==> src/rtl/link_sync_fifo.sv <==
// Single-clock show-ahead FIFO with exact fill level, programmable thresholds,
// synchronous flush, sticky overflow/underflow flags and a high-watermark.
module link_sync_fifo #(
  parameter int DATA_WIDTH = 10,
  parameter int ADDR_WIDTH = 2,
  parameter int AF_LEVEL   = 3,
  parameter int AE_LEVEL   = 1
) (
  input  logic                  clk,
  input  logic                  rst_n,
  input  logic                  wr_en,
  input  logic [DATA_WIDTH-1:0] data_in,
  input  logic                  rd_en,
  input  logic                  flush,
  input  logic                  stat_clr,
  output logic [DATA_WIDTH-1:0] data_out,
  output logic                  full,
  output logic                  empty,
  output logic                  almost_full,
  output logic                  almost_empty,
  output logic [ADDR_WIDTH:0]   level,
  output logic [ADDR_WIDTH:0]   level_max,
  output logic                  overflow,
  output logic                  underflow
);

  localparam int unsigned DEPTH = 1 << ADDR_WIDTH;
  localparam logic [ADDR_WIDTH:0]   LVL_FULL = (ADDR_WIDTH+1)'(DEPTH);
  localparam logic [ADDR_WIDTH:0]   LVL_AF   = (ADDR_WIDTH+1)'(AF_LEVEL);
  localparam logic [ADDR_WIDTH:0]   LVL_AE   = (ADDR_WIDTH+1)'(AE_LEVEL);
  localparam logic [ADDR_WIDTH:0]   LVL_ONE  = (ADDR_WIDTH+1)'(1);
  localparam logic [ADDR_WIDTH-1:0] PTR_ONE  = ADDR_WIDTH'(1);

  logic [DATA_WIDTH-1:0] mem_q [DEPTH];
  logic [ADDR_WIDTH-1:0] wr_ptr_q, wr_ptr_d;
  logic [ADDR_WIDTH-1:0] rd_ptr_q, rd_ptr_d;
  logic [ADDR_WIDTH:0]   level_q, level_d;
  logic [ADDR_WIDTH:0]   level_max_q, level_max_d;
  logic                  overflow_q, overflow_d;
  logic                  underflow_q, underflow_d;
  logic                  full_w, empty_w;
  logic                  wr_acc, rd_acc;

  assign full_w  = (level_q == LVL_FULL);
  assign empty_w = (level_q == '0);

  // Flush masks both accepts so nothing is written and pointers reset cleanly.
  assign wr_acc = wr_en & ~full_w  & ~flush;
  assign rd_acc = rd_en & ~empty_w & ~flush;

  always_comb begin
    wr_ptr_d = wr_ptr_q;
    rd_ptr_d = rd_ptr_q;
    level_d  = level_q;
    if (flush) begin
      wr_ptr_d = '0;
      rd_ptr_d = '0;
      level_d  = '0;
    end else begin
      if (wr_acc) wr_ptr_d = wr_ptr_q + PTR_ONE;
      if (rd_acc) rd_ptr_d = rd_ptr_q + PTR_ONE;
      if (wr_acc && !rd_acc)      level_d = level_q + LVL_ONE;
      else if (rd_acc && !wr_acc) level_d = level_q - LVL_ONE;
    end
  end

  // A set event in the same cycle as stat_clr wins; the watermark restarts
  // from the post-update level.
  always_comb begin
    overflow_d  = (overflow_q  & ~stat_clr) | (wr_en & full_w  & ~flush);
    underflow_d = (underflow_q & ~stat_clr) | (rd_en & empty_w & ~flush);
    if (stat_clr || (level_d > level_max_q)) level_max_d = level_d;
    else                                     level_max_d = level_max_q;
  end

  always_ff @(posedge clk or negedge rst_n) begin
    if (!rst_n) begin
      wr_ptr_q    <= '0;
      rd_ptr_q    <= '0;
      level_q     <= '0;
      level_max_q <= '0;
      overflow_q  <= 1'b0;
      underflow_q <= 1'b0;
    end else begin
      wr_ptr_q    <= wr_ptr_d;
      rd_ptr_q    <= rd_ptr_d;
      level_q     <= level_d;
      level_max_q <= level_max_d;
      overflow_q  <= overflow_d;
      underflow_q <= underflow_d;
    end
  end

  always_ff @(posedge clk) begin
    if (wr_acc) mem_q[wr_ptr_q] <= data_in;
  end

  assign data_out     = mem_q[rd_ptr_q];
  assign full         = full_w;
  assign empty        = empty_w;
  assign almost_full  = (level_q >= LVL_AF);
  assign almost_empty = (level_q <= LVL_AE);
  assign level        = level_q;
  assign level_max    = level_max_q;
  assign overflow     = overflow_q;
  assign underflow    = underflow_q;

endmodule

==> config.mk <==
export PLATFORM = asap7
export DESIGN_NAME = link_sync_fifo
export DESIGN_NICKNAME = d
export VERILOG_FILES = /design/src/rtl/link_sync_fifo.sv
export SDC_FILE = /design/constraint.sdc
export NUM_CORES = 1
export LEC_CHECK = 0
export ABC_AREA = 1
export ABC_CLOCK_PERIOD_IN_PS = 210
export BUFFER_PORTS_ARGS = -buffer_cell BUFx4_ASAP7_75t_R
export CAP_MARGIN = 20
export CORE_MARGIN = 1
export CORE_UTILIZATION = 45
export CORNER = BC
export DETAILED_ROUTE_END_ITERATION = 7
export GPL_ROUTABILITY_DRIVEN = 0
export PLACE_DENSITY = 0.67
export RECOVER_POWER = 25
export SYNTH_ARGS = -nofsm -noshare
export SYNTH_HDL_FRONTEND = slang
export SYNTH_SLANG_ARGS = --single-unit
export TNS_END_PERCENT = 1
==> constraint.sdc <==
# times in ps, capacitances in fF
create_clock -name clk -period 210 [get_ports clk]
set_input_delay 10.5 -clock clk [delete_from_list [all_inputs] [get_ports clk]]
set_output_delay 10.5 -clock clk [all_outputs]
set_load 10 [all_outputs]
# ---- After elaboration in Yosys (flattened, before gate mapping)
# Memory sizes are Yosys's and may differ from the RTL's.
# Index checks and enable logic that the tools add are counted.
dict set report totals {
  inputBits 16
  out_inout_bits 22
  memories 1
  ram_bits 40
  register_bits 12
  word_cells 48
}
dict set report op_classes {
  n_reduce_logical 8
  add_sub_neg 4
  n_lt_le_gt_ge 3
  bitwise 16
  eq_ne 1
  n_mux 9
}
# memory depth word_bits rd rd_clocked_by_memory_dff write_ports line
set memory_table {}
lappend memory_table {mem_q 4 10 1 0 1 34} ;# logic [DATA_WIDTH-1:0] mem_q [DEPTH];
# cell count
set op_table {}
lappend op_table {{$and 1x1->1} 10}
lappend op_table {{$mux 3} 3}
lappend op_table {{$mux 2} 4}
lappend op_table {{$add 2x1->2 const B} 2}
lappend op_table {{$not 1->1} 4}
lappend op_table {{$reduce_bool 2->1} 2}
lappend op_table {{$add 3x1->3 const B} 1}
lappend op_table {{$eq 3x3->1 const B} 1}
lappend op_table {{$ge 3x2->1 const B} 1}
lappend op_table {{$gt 3x3->1} 1}
lappend op_table {{$le 3x1->1 const B} 1}
lappend op_table {{$logic_not 3->1} 1}
lappend op_table {{$sub 3x1->3 const B} 1}
lappend op_table {{$logic_and 1x1->1} 2}
lappend op_table {{$logic_not 1->1} 2}
lappend op_table {{$mux 1} 2}
lappend op_table {{$or 1x1->1} 2}
lappend op_table {{$logic_or 1x1->1} 1}

# ---- Logic depth before layout (Yosys ltp)
# Gate-level depths: netlist (run 1).
dict set report depth {
  word_depth 11
  mapped_depth 12
  ltp_nobuf 11
}

# ---- Worst setup path after synthesis (run 1)
# No wires, ideal clock.
dict set report synth_timing {
  kind {reg-to-reg}
  start {register level_q[2] (netlist: level[2])}
  end {register level_max_q[1] (netlist: level_max[1])}
  required_time_ps 195.0
  slack_ps -41.4
  stages_incl_launch_ff 12
  arrival_time_ps 236.4
  n_path_buf 0
  synth_period_minus_slack_ps 251.4
  path_cell_list {DFFASRHQNx1 INVx3 NOR2x1 NOR2x2 OAI21x1 NAND2x1 AOI21x1 NAND2x1 NAND2x1 AOI21x1 NAND2x1 NAND2x1}
}
dict set report synth_via {
  word_cells_on_any_way 19
  classes_between {add/sub: 2; order compare: 1; eq/ne: 1; mux: 3; bitwise: 6; reduce/logical: 6}
}
# item line
set synth_rtl {}
lappend synth_rtl {{from (decl)} 37} ;# logic [ADDR_WIDTH:0] level_q, level_d;
lappend synth_rtl {{from (signal assigned)} 87} ;# level_q <= level_d;
lappend synth_rtl {{$logic_not 3->1 (*)} 45} ;# assign empty_w = (level_q == '0);
lappend synth_rtl {{named net empty} 18} ;# output logic empty,
lappend synth_rtl {{$not 1->1 (*)} 49} ;# assign rd_acc = rd_en & ~empty_w & ~flush;
lappend synth_rtl {{$and 1x1->1 (*) (2 in a row)} 49}
lappend synth_rtl {{$logic_and 1x1->1 / $logic_not 1->1 (equally long branches)} {63, 62}}
lappend synth_rtl {{$mux 3 / $logic_and 1x1->1 (equally long branches)} {63, 62}}
lappend synth_rtl {{$mux 3 (*)} 62} ;# if (wr_acc && !rd_acc) level_d = level_q + LVL_ONE;
lappend synth_rtl {{$mux 3 (*)} 55} ;# if (flush) begin
lappend synth_rtl {{named net level_d[1]} 37}
lappend synth_rtl {{$gt 3x3->1} 72} ;# if (stat_clr || (level_d > level_max_q)) level_max_d = level_d;
lappend synth_rtl {{$logic_or 1x1->1} 72}
lappend synth_rtl {{to (signal assigned)} 88} ;# level_max_q <= level_max_d;
lappend synth_rtl {{to (decl)} 38} ;# logic [ADDR_WIDTH:0] level_max_q, level_max_d;
# The timed path passes the listed nets; every way through them passes the cells marked *.
# A chain may end at the register's enable or synchronous reset.

# ---- Worst setup path after layout (run 1)
dict set report layout_timing {
  start {register level_q[0] (netlist: level[0])}
  end {register level_max_q[1] (netlist: level_max[1])}
}
dict set report layout_via {
  elab_chain_cells 11
  word_cells_on_any_way 19
  classes_between {add/sub: 2; order compare: 1; eq/ne: 1; mux: 3; bitwise: 6; reduce/logical: 6}
}
# item line
set layout_lines {}
lappend layout_lines {{$eq 3x3->1} 44} ;# assign full_w = (level_q == LVL_FULL);
lappend layout_lines {{$not 1->1} 48} ;# assign wr_acc = wr_en & ~full_w & ~flush;
lappend layout_lines {{$and 1x1->1 (2 in a row)} 48}
lappend layout_lines {{$logic_not 1->1} 63} ;# else if (rd_acc && !wr_acc) level_d = level_q - LVL_ONE;
lappend layout_lines {{$logic_and 1x1->1} 63}
lappend layout_lines {{$mux 3} 63}
lappend layout_lines {{$mux 3 (*)} 62}
lappend layout_lines {{$mux 3 (*)} 55}
lappend layout_lines {{named net level_d[1]} 37}
lappend layout_lines {{$gt 3x3->1} 72}
lappend layout_lines {{$logic_or 1x1->1} 72}
# Marks and branches as above.

==> out/metrics.yaml, run 1 <==
status: "finished, violations left"
violations: "negative setup slack"
antenna_cells: 0
ys_types: 24
crit_type: "register to register"
syn_inst: 296
dpl-instance-area_um2: 45.6
max_freq_ghz: 4.51
worstPathMaxFanout: 4
die_h_um: 11.2
powerDensity_nw_per_um2: 30900
leakagePower_nw: 29.0
finalPower_mw: 1.52
clk_latency_ps: 44
nNetsFinal: 410
synth_top_cell_area_share: 0.307
fin_crit_sh: 1.06
port_buffers: 37
grt_overflow: 0
layout-drive-gt1-share: 0.316
async_flop_share: 0.231
p_int_mw: 0.929
first_iter_violations: 39
maxSlewHeadroom: 0.868
grt_max_degree: 22
cts_tree: "done"
finalSetupViolations: 22
final.setup_skew_ps: 3.90
pre_cts_ws_ps: -8.40
die_w_um: 11.2
antenna_left: 0
fin_ws_ps: -11.8
dp_cells: 421
clock-sinks: 52
start_kind: "register"
post-route-util: 0.604
critPathSlowestCell: "DFFASRHQNx1"
cts_buffer_depth: 2
synth_seq_area_share: 0.427
worstPathRequired_ps: 241
cts_made_buffers: 5
num_vias: 2787
switching_power_mw: 0.590
cp_common_cell: "NAND2x1"
drt-pass1-iter-count: 3
r2r-start: "level[0]$_DFF_PN0_"
start_util: 0.467
syn_area_per_cell_um2: 0.128
ys_ff_latch: 52
p_sw_frac: 0.388
pwr-share-clk: 0.137
crit_chain: "NAND2x2, BUFx6f, NOR2x2, NOR2x2, OAI21x1, NAND2x1, AOI21x1, NAND2x1, NAND2x1, AOI21x1, NAND2x1, NAND2x1"
nFillCells: 454
yosysTopAreaCell: "DFFHQNx1"
area_growth_pct: 29.4
ir_drop_uv: 6720
root_buffer: "BUFx2"
rsz0062_at_grt: "true"
synth_area_leaders: "DFFHQNx1 (31%), AO21x1 (20%), NOR2x1 (13%)"
grt_usage: 0.0688
grt_pass1_wl_um: 1130
ioPinCount: 38
wirelength_um: 693
cp-end-kind: "register"
drv_slew: 0
final_cell_area_um2: 49.1
synth_flop_cell: "DFFHQNx1"
pwr-share-seq: 0.407
drc: 0
wl_per_cell_um: 1.50
startpoint: "level[0]$_DFF_PN0_"
max-cap-violations: 0
arrival_ps: 252
fin_cells: 461
yosysWarnings: 1
coreArea_um2: 81.3
grt_pass1_vias: 2608
synth_common_cells: "AO21x1 (86), NOR2x1 (56), DFFHQNx1 (40)"
htreeDepth: 2
dieArea_um2: 125
vias_per_cell: 6.05
rows: 33
synthesis.area_um2: 38.0
dp_hpwl_um: 489
slowest_delay_ps: 59
tightest_slew_ps: 42.3
power_frac_comb: 0.456
hold_slack_ps: 4.70
setup-tns-final_ps: -100
hold_violations: 0
path_clk_slew_ps: 37
min_from: "flush"
fin_crit_ps: 222
min_path_type: "input pin to register"
post-synth-top-count-cell: "AO21x1"
power by group through the flow:
stage                     Combinational [mW]  Sequential [mW]  Clock (mW)
after floorplan                        0.523            0.628           0
after global placement                 0.664            0.633           0
after detailed placement               0.666            0.633           0
after CTS                              0.689            0.618       0.211
after global routing                   0.718            0.625       0.221
final                                  0.692            0.618       0.209
layout make-up:
cell class                      instances  area, um^2  area share
Clock buffer                            6       0.598      0.0122
Clock inverter                          2       0.219     0.00445
Sequential cell                        52        16.2       0.330
Multi-Input combinational cell        207        19.6       0.399
Tie cell                               12       0.525      0.0107
Inverter                               20        1.02      0.0208
Timing Repair Buffer                   96        9.05       0.184
Tap cell                               66        1.92      0.0392
path summary, 6_finish.rpt:
path | endpoint | slack [ps] | depth (start not counted)
setup / recovery | level_max[1]$_DFFE_PN0P_ | -12 | 12
hold / removal | wr_ptr_q[1]$_DFFE_PN0P_ | 5 | 4
setup reg to reg | level_max[1]$_DFFE_PN0P_ | -12 | 12
hold reg to reg | level_max[2]$_DFFE_PN0P_ | 46 | 1
max in group asynchronous | rd_ptr_q[0]$_DFFE_PN0P_ | 181 | 5
min in group asynchronous | overflow$_DFF_PN0_ | 13 | 5
flip-flops by register name (all words and copies together), names as in the netlist:
name and flops:
level_max 3, rd_ptr_q 2, underflow 1, mem_q 40
overflow 1, level 3, wr_ptr_q 2
per-layer routing:
layer	GRT usage	vias up	wire (um)
M7	0	-	0
M6	0	0	0
M5	0.0202	0	24
M4	0.0208	31	48
M3	0.129	108	317
M2	0.167	1494	302
M1	-	1154	-
placed cells by master, fill, tap and decap left out, drive strengths merged:
cell type  instances
INV               22
AND2               3
OA21               3
DFFASRHQN         12
NAND2             26
TIEHI             12
NAND3              2
AND3               3
DFFHQN            40
XOR2               2
AO21              86
AO32               2
BUF              102
XNOR2              1
AOI21              9
NOR2              58
NOR3               1
OAI21             11
cell families (layout without fill, tap and decap cells):
family | after synthesis | count (layout) | synth area share
AO/OA/AOI/OAI | 111 | 111 | 0.274
AND/OR/NAND/NOR | 93 | 93 | 0.225
flip-flops | 52 | 52 | 0.427
buffers and inverters | 36 | 124 | 0.0607
XOR/XNOR | 3 | 3 | 0.0131
other | 1 | 12 | 0.00115
worst max-delay path, delay by kind of cell (launching register included):
| kind | cells | cell delay (ps) |
|---|---|---|
| buf+inv | 1 | 17 |
| compound gates | 3 | 38 |
| flops | 1 | 59 |
| simple gates | 8 | 92 |
timing repair:
item | in CTS | in global routing
setup buffers | 2 | 0
hold buffers | 29 | 1
resized for setup | 4 | 7
hold endpoints to repair | 58 | 4
endpoints found under the setup margin | 4 | 52
pin swaps | 17 | 8
Note: power is estimated with default switching activity, not from simulation.
==> run 2, diff against run 1 <==
--- a/config.mk
+++ b/config.mk
@@ -5,16 +5,16 @@
 export SDC_FILE = /design/constraint.sdc
 export NUM_CORES = 1
 export LEC_CHECK = 0
-export ABC_AREA = 1
-export ABC_CLOCK_PERIOD_IN_PS = 210
+export ABC_CLOCK_PERIOD_IN_PS = 260
 export BUFFER_PORTS_ARGS = -buffer_cell BUFx4_ASAP7_75t_R
 export CAP_MARGIN = 20
 export CORE_MARGIN = 1
 export CORE_UTILIZATION = 45
 export CORNER = BC
+export CTS_CLUSTER_DIAMETER = 10
 export DETAILED_ROUTE_END_ITERATION = 7
 export GPL_ROUTABILITY_DRIVEN = 0
-export PLACE_DENSITY = 0.67
+export PLACE_DENSITY = 0.64
 export RECOVER_POWER = 25
 export SYNTH_ARGS = -nofsm -noshare
 export SYNTH_HDL_FRONTEND = slang
==> constraint.sdc (replaced) <==
# times in ps, capacitances in fF
create_clock -name clk -period 260 [get_ports clk]
set_input_delay 13 -clock clk [delete_from_list [all_inputs] [get_ports clk]]
set_output_delay 13 -clock clk [all_outputs]
set_load 10 [all_outputs]
==> out/metrics.yaml, run 2 <==
max_freq_ghz: 4.56
start_util: 0.463
worstPathRequired_ps: 247
final_common_cell: "AO21x1"
mostFrequentLayoutCells: "AO21x1 (61), NOR2x1 (51), INVx1 (40), DFFHQNx1 (40), BUFx2 (39)"
drv_slew: 0
dpl-instance-area_um2: 43.8
port_buffers: 37
rsz0062_at_grt: "false"
r2r_end: "mem_q[0][9]$_DFFE_PP_"
dieArea_um2: 129
async_flop_share: 0.231
leakagePower_nw: 26.2
cts_setup_buffers: 0
p_sw_frac: 0.353
wl_per_cell_um: 1.42
rows: 34
ioPinCount: 38
worstPathMaxFanout: 24
die_h_um: 11.4
arrival_ps: 206
grt_usage: 0.0636
vias_per_cell: 5.91
cts_tree: "done"
synth_flop_cell: "DFFHQNx1"
endpoint: "data_out[6]"
ir_drop_uv: 5450
wl_m2_um: 287
syn_area_per_cell_um2: 0.128
tightest_slew_ps: 67.9
synth_common_cells: "AO21x1 (61), NOR2x1 (51), DFFHQNx1 (40), INVx1 (40), NAND2x1 (20)"
grt_max_degree: 25
crit_type: "register to primary output"
p_int_mw: 0.612
syn_inst: 308
r2r-start: "level[0]$_DFF_PN0_"
cts_buffer_depth: 2
num_vias: 2640
synth_area_leaders: "DFFHQNx1 (30%), AO21x1 (14%), DFFASRHQNx1 (12%)"
power_frac_comb: 0.361
maxSlewHeadroom: 0.788
setup-tns-final_ps: 0
hold_violations: 0
dp_hpwl_um: 458
die_w_um: 11.4
powerDensity_nw_per_um2: 20400
grt_overflow: 0
path_clk_slew_ps: 33
final_cell_area_um2: 46.4
finalSetupViolations: 0
fin_crit_ps: 219
fin_crit_sh: 0.843
area_growth_pct: 17.6
drt-pass1-iter-count: 2
first_iter_violations: 42
antenna_left: 0
largest-register: "mem_q"
synthesis.area_um2: 39.5
r2r_setup_slack_ps: 53
final.setup_skew_ps: 2.85
post-route-util: 0.544
nNetsFinal: 394
max-cap-violations: 0
yosysTopAreaCell: "DFFHQNx1"
yosysWarnings: 1
status: "finished clean"
antenna_cells: 0
cts_made_buffers: 5
clk_latency_ps: 42
synth_top_cell_area_share: 0.295
clock-sinks: 52
largest_reg_flops: 40
post-synth-top-count-cell: "AO21x1"
htreeDepth: 2
root_buffer: "BUFx2"
ys_ff_latch: 52
startpoint: "rd_ptr_q[0]$_DFFE_PN0P_"
layout-drive-gt1-share: 0.327
m4_length_um: 34
drc: 0
start_kind: "register"
min_path_type: "input pin to asynchronous set/reset pin"
ys_types: 37
hold_slack_ps: 5.25
dr_wl_m3_um: 288
synth_seq_area_share: 0.411
coreArea_um2: 85.3
switching_power_mw: 0.333
pwr-share-seq: 0.488
cp-end-kind: "primary output"
grt_pass1_wl_um: 1060
wirelength_um: 636
grt_pass1_vias: 2421
reg2regPathDepth: 6
pwr-share-clk: 0.151
cts_resized: 0
[run 2: metal layers]
layer / global-route usage / part of all wire / vias to the layer above
M2: 0.156 / 0.45 / 1390
M5: 0.0182 / 0.039 / 0
M4: 0.0179 / 0.053 / 31
M1: - / - / 1122
M3: 0.119 / 0.45 / 97
M7: 0 / 0 / -
M6: 0 / 0 / 0
[run 2: final cells by class]
type                            instances  area [um^2]
Fill cell                             476         38.8
Multi-Input combinational cell        190         18.6
Sequential cell                        52         16.2
Timing Repair Buffer                   75         6.53
Tap cell                               68         1.98
Inverter                               42         1.87
Tie cell                               12        0.525
Clock buffer                            6        0.481
Clock inverter                          2        0.175
[run 2: critical path: stages, from the launching register on]
cell	delay [ps]
DFFASRHQNx1	48
BUFx3	31
NAND2x1	8
OA211x2	27
AO21x1	16
BUFx4	25
[run 2: how the worst min path moves through the flow]
stage	from	endpoint	slack, ps	cells past startpoint
final	rst_n	overflow$_DFF_PN0_	5	4
after global placement	rst_n	overflow$_DFF_PN0_	22	1
after detailed placement	rst_n	overflow$_DFF_PN0_	22	1
after floorplan	rst_n	level[0]$_DFF_PN0_	-4	0
after global routing	stat_clr	level_max[2]$_DFFE_PN0P_	3	4
after CTS	stat_clr	overflow$_DFF_PN0_	3	4
[run 2: logic make-up after synthesis]
kind of cell / synth area share
buffers and inverters: 0.116
and+or+nand+nor: 0.221
AOI/OAI and AO/OA: 0.247
DFF: 0.411
xor gates and xnor gates: 0.00406
other: 0.00111
[run 2: timing repair]
action | 4_1_cts | 5_1_grt
hold buffers | 29 | 0
hold endpoints to repair | 59 | 0
setup endpoints to repair | 0 | 0
[run 2: metrics by stage]
step	worst slack, ps	std cells	power (mW)
detailed placement	51.3	410	0.805
CTS	40.9	447	0.952
finish	40.9	447	0.946
global placement	55.2	410	0.804
global route	33.5	447	0.976
floorplan	67.1	319	0.749
[run 2: power groups by stage]
stage               clock network, mW  registers, mW  logic (mW)
floorplan                           0          0.466       0.283
global placement                    0          0.472       0.331
detailed placement                  0          0.472       0.333
CTS                             0.146          0.462       0.344
global route                    0.153          0.467       0.357
finish                          0.143          0.461       0.342
==> run 3, diff against run 2 <==
--- a/config.mk
+++ b/config.mk
@@ -5,7 +5,7 @@
 export SDC_FILE = /design/constraint.sdc
 export NUM_CORES = 1
 export LEC_CHECK = 0
-export ABC_CLOCK_PERIOD_IN_PS = 260
+export ABC_CLOCK_PERIOD_IN_PS = 210
 export BUFFER_PORTS_ARGS = -buffer_cell BUFx4_ASAP7_75t_R
 export CAP_MARGIN = 20
 export CORE_MARGIN = 1
==> constraint.sdc (replaced) <==
# times in ps, capacitances in fF
create_clock -name clk -period 210 [get_ports clk]
set_input_delay 10.5 -clock clk [delete_from_list [all_inputs] [get_ports clk]]
set_output_delay 10.5 -clock clk [all_outputs]
set_load 10 [all_outputs]
==> out/metrics.yaml, run 3 (synthesis gave the netlist of run 2 again) <==
worstPathRequired_ps: 200
max-cap-violations: 0
wl_per_cell_um: 1.52
final_common_cell: "AO21x1"
worstPathMaxFanout: 6
cts_made_buffers: 5
crit_type: "register to primary output"
drv_slew: 0
start_util: 0.463
finalPower_mw: 1.20
maxSlewHeadroom: 0.843
coreArea_um2: 85.3
min_path_type: "input pin to register"
first_iter_violations: 40
die_w_um: 11.4
tightest_slew_ps: 50.1
largest-register: "mem_q"
hold_violations: 0
antenna_cells: 0
die_h_um: 11.4
leakagePower_nw: 28.5
hold_slack_ps: 0.835
powerDensity_nw_per_um2: 24900
r2r_setup_slack_ps: 16
grt_max_degree: 25
wirelength_um: 696
status: "finished clean"
htreeDepth: 2
cp-end-kind: "primary output"
max_freq_ghz: 4.77
drc: 0
setup-tns-final_ps: 0
arrival_ps: 199
ir_drop_uv: 6130
layout-drive-gt1-share: 0.347
mostFrequentLayoutCells: "AO21x1 (61), NOR2x1 (51), BUFx2 (41), DFFHQNx1 (40), INVx1 (39)"
fin_crit_sh: 0.997
fin_crit_ps: 209
start_kind: "register"
largest_reg_flops: 40
antenna_left: 0
fin_cells: 457
dp_cells: 412
nNetsFinal: 404
num_vias: 2715
grt_pass1_vias: 2436
clk_latency_ps: 43
area_growth_pct: 21.4
vias_per_cell: 5.94
ioPinCount: 38
rows: 34
grt_usage: 0.0650
rsz0062_at_grt: "true"
grt_overflow: 0
drt-pass1-iter-count: 2
final.setup_skew_ps: 3.68
post-route-util: 0.562
grt_pass1_wl_um: 1070
clock-sinks: 52
cts_buffer_depth: 2
root_buffer: "BUFx2"
dieArea_um2: 129
port_buffers: 37
dp_hpwl_um: 464
path_clk_slew_ps: 35
cts_tree: "done"
finalSetupViolations: 0
[run 3: path summary, 6_finish.rpt]
kind / start / endpoint / depth (start not counted)
worst max-delay path: rd_ptr_q[0]$_DFFE_PN0P_ / data_out[8] / 6
worst min-delay path: stat_clr / overflow$_DFF_PN0_ / 4
worst max register to register: level[1]$_DFF_PN0_ / level_max[0]$_DFFE_PN0P_ / 6
worst min register to register: mem_q[0][3]$_DFFE_PP_ / mem_q[0][3]$_DFFE_PP_ / 2
max in group asynchronous: rst_n / level_max[0]$_DFFE_PN0P_ / 5
min in group asynchronous: rst_n / overflow$_DFF_PN0_ / 5
[run 3: metrics by stage]
step / instance area (um^2) / worst slack (ps)
3_5_place_dp: 44.1 / 20.3
3_3_place_gp: 44.1 / 21.6
5_1_grt: 47.9 / -4.87
6_report: 47.9 / 0.550
4_1_cts: 46.9 / -2.03
2_1_floorplan: 40.0 / 17.1
[run 3: layer usage]
metal | up-vias | wire [um] | GRT usage
M3 | 111 | 326 | 0.122
M6 | 0 | 0 | 0
M4 | 34 | 43 | 0.0169
M1 | 1142 | - | -
M2 | 1428 | 296 | 0.154
M5 | 0 | 30 | 0.0252
M7 | - | 0 | 0
[run 3: area by class of cell]
cell class	instances	area (um^2)
Clock buffer	6	0.437
Clock inverter	2	0.190
Fill cell	486	37.3
Inverter	42	1.88
Multi-Input combinational cell	190	18.6
Sequential cell	52	16.2
Tap cell	68	1.98
Tie cell	12	0.525
Timing Repair Buffer	85	8.05
[run 3: critical path, stage by stage (launching register included)]
cell,delay (ps)
DFFASRHQNx1,51
BUFx3,19
BUFx6f,15
NAND2x1,7
OA211x2,25
AO21x1,19
BUFx6f,17
[run 3: power by group]
| group | switching [mW] | total, mW | internal, mW |
|---|---|---|---|
| Clock | 0.128 | 0.175 | 0.0467 |
| Sequential | 0.0726 | 0.571 | 0.498 |
| Combinational | 0.223 | 0.450 | 0.226 |
[run 3: repair_timing]
item,CTS,global route
gates cloned,0,2
hold endpoints to repair,61,1
resized for setup,5,21
endpoints found under the setup margin,10,10
setup buffers,0,6
hold buffers,28,1
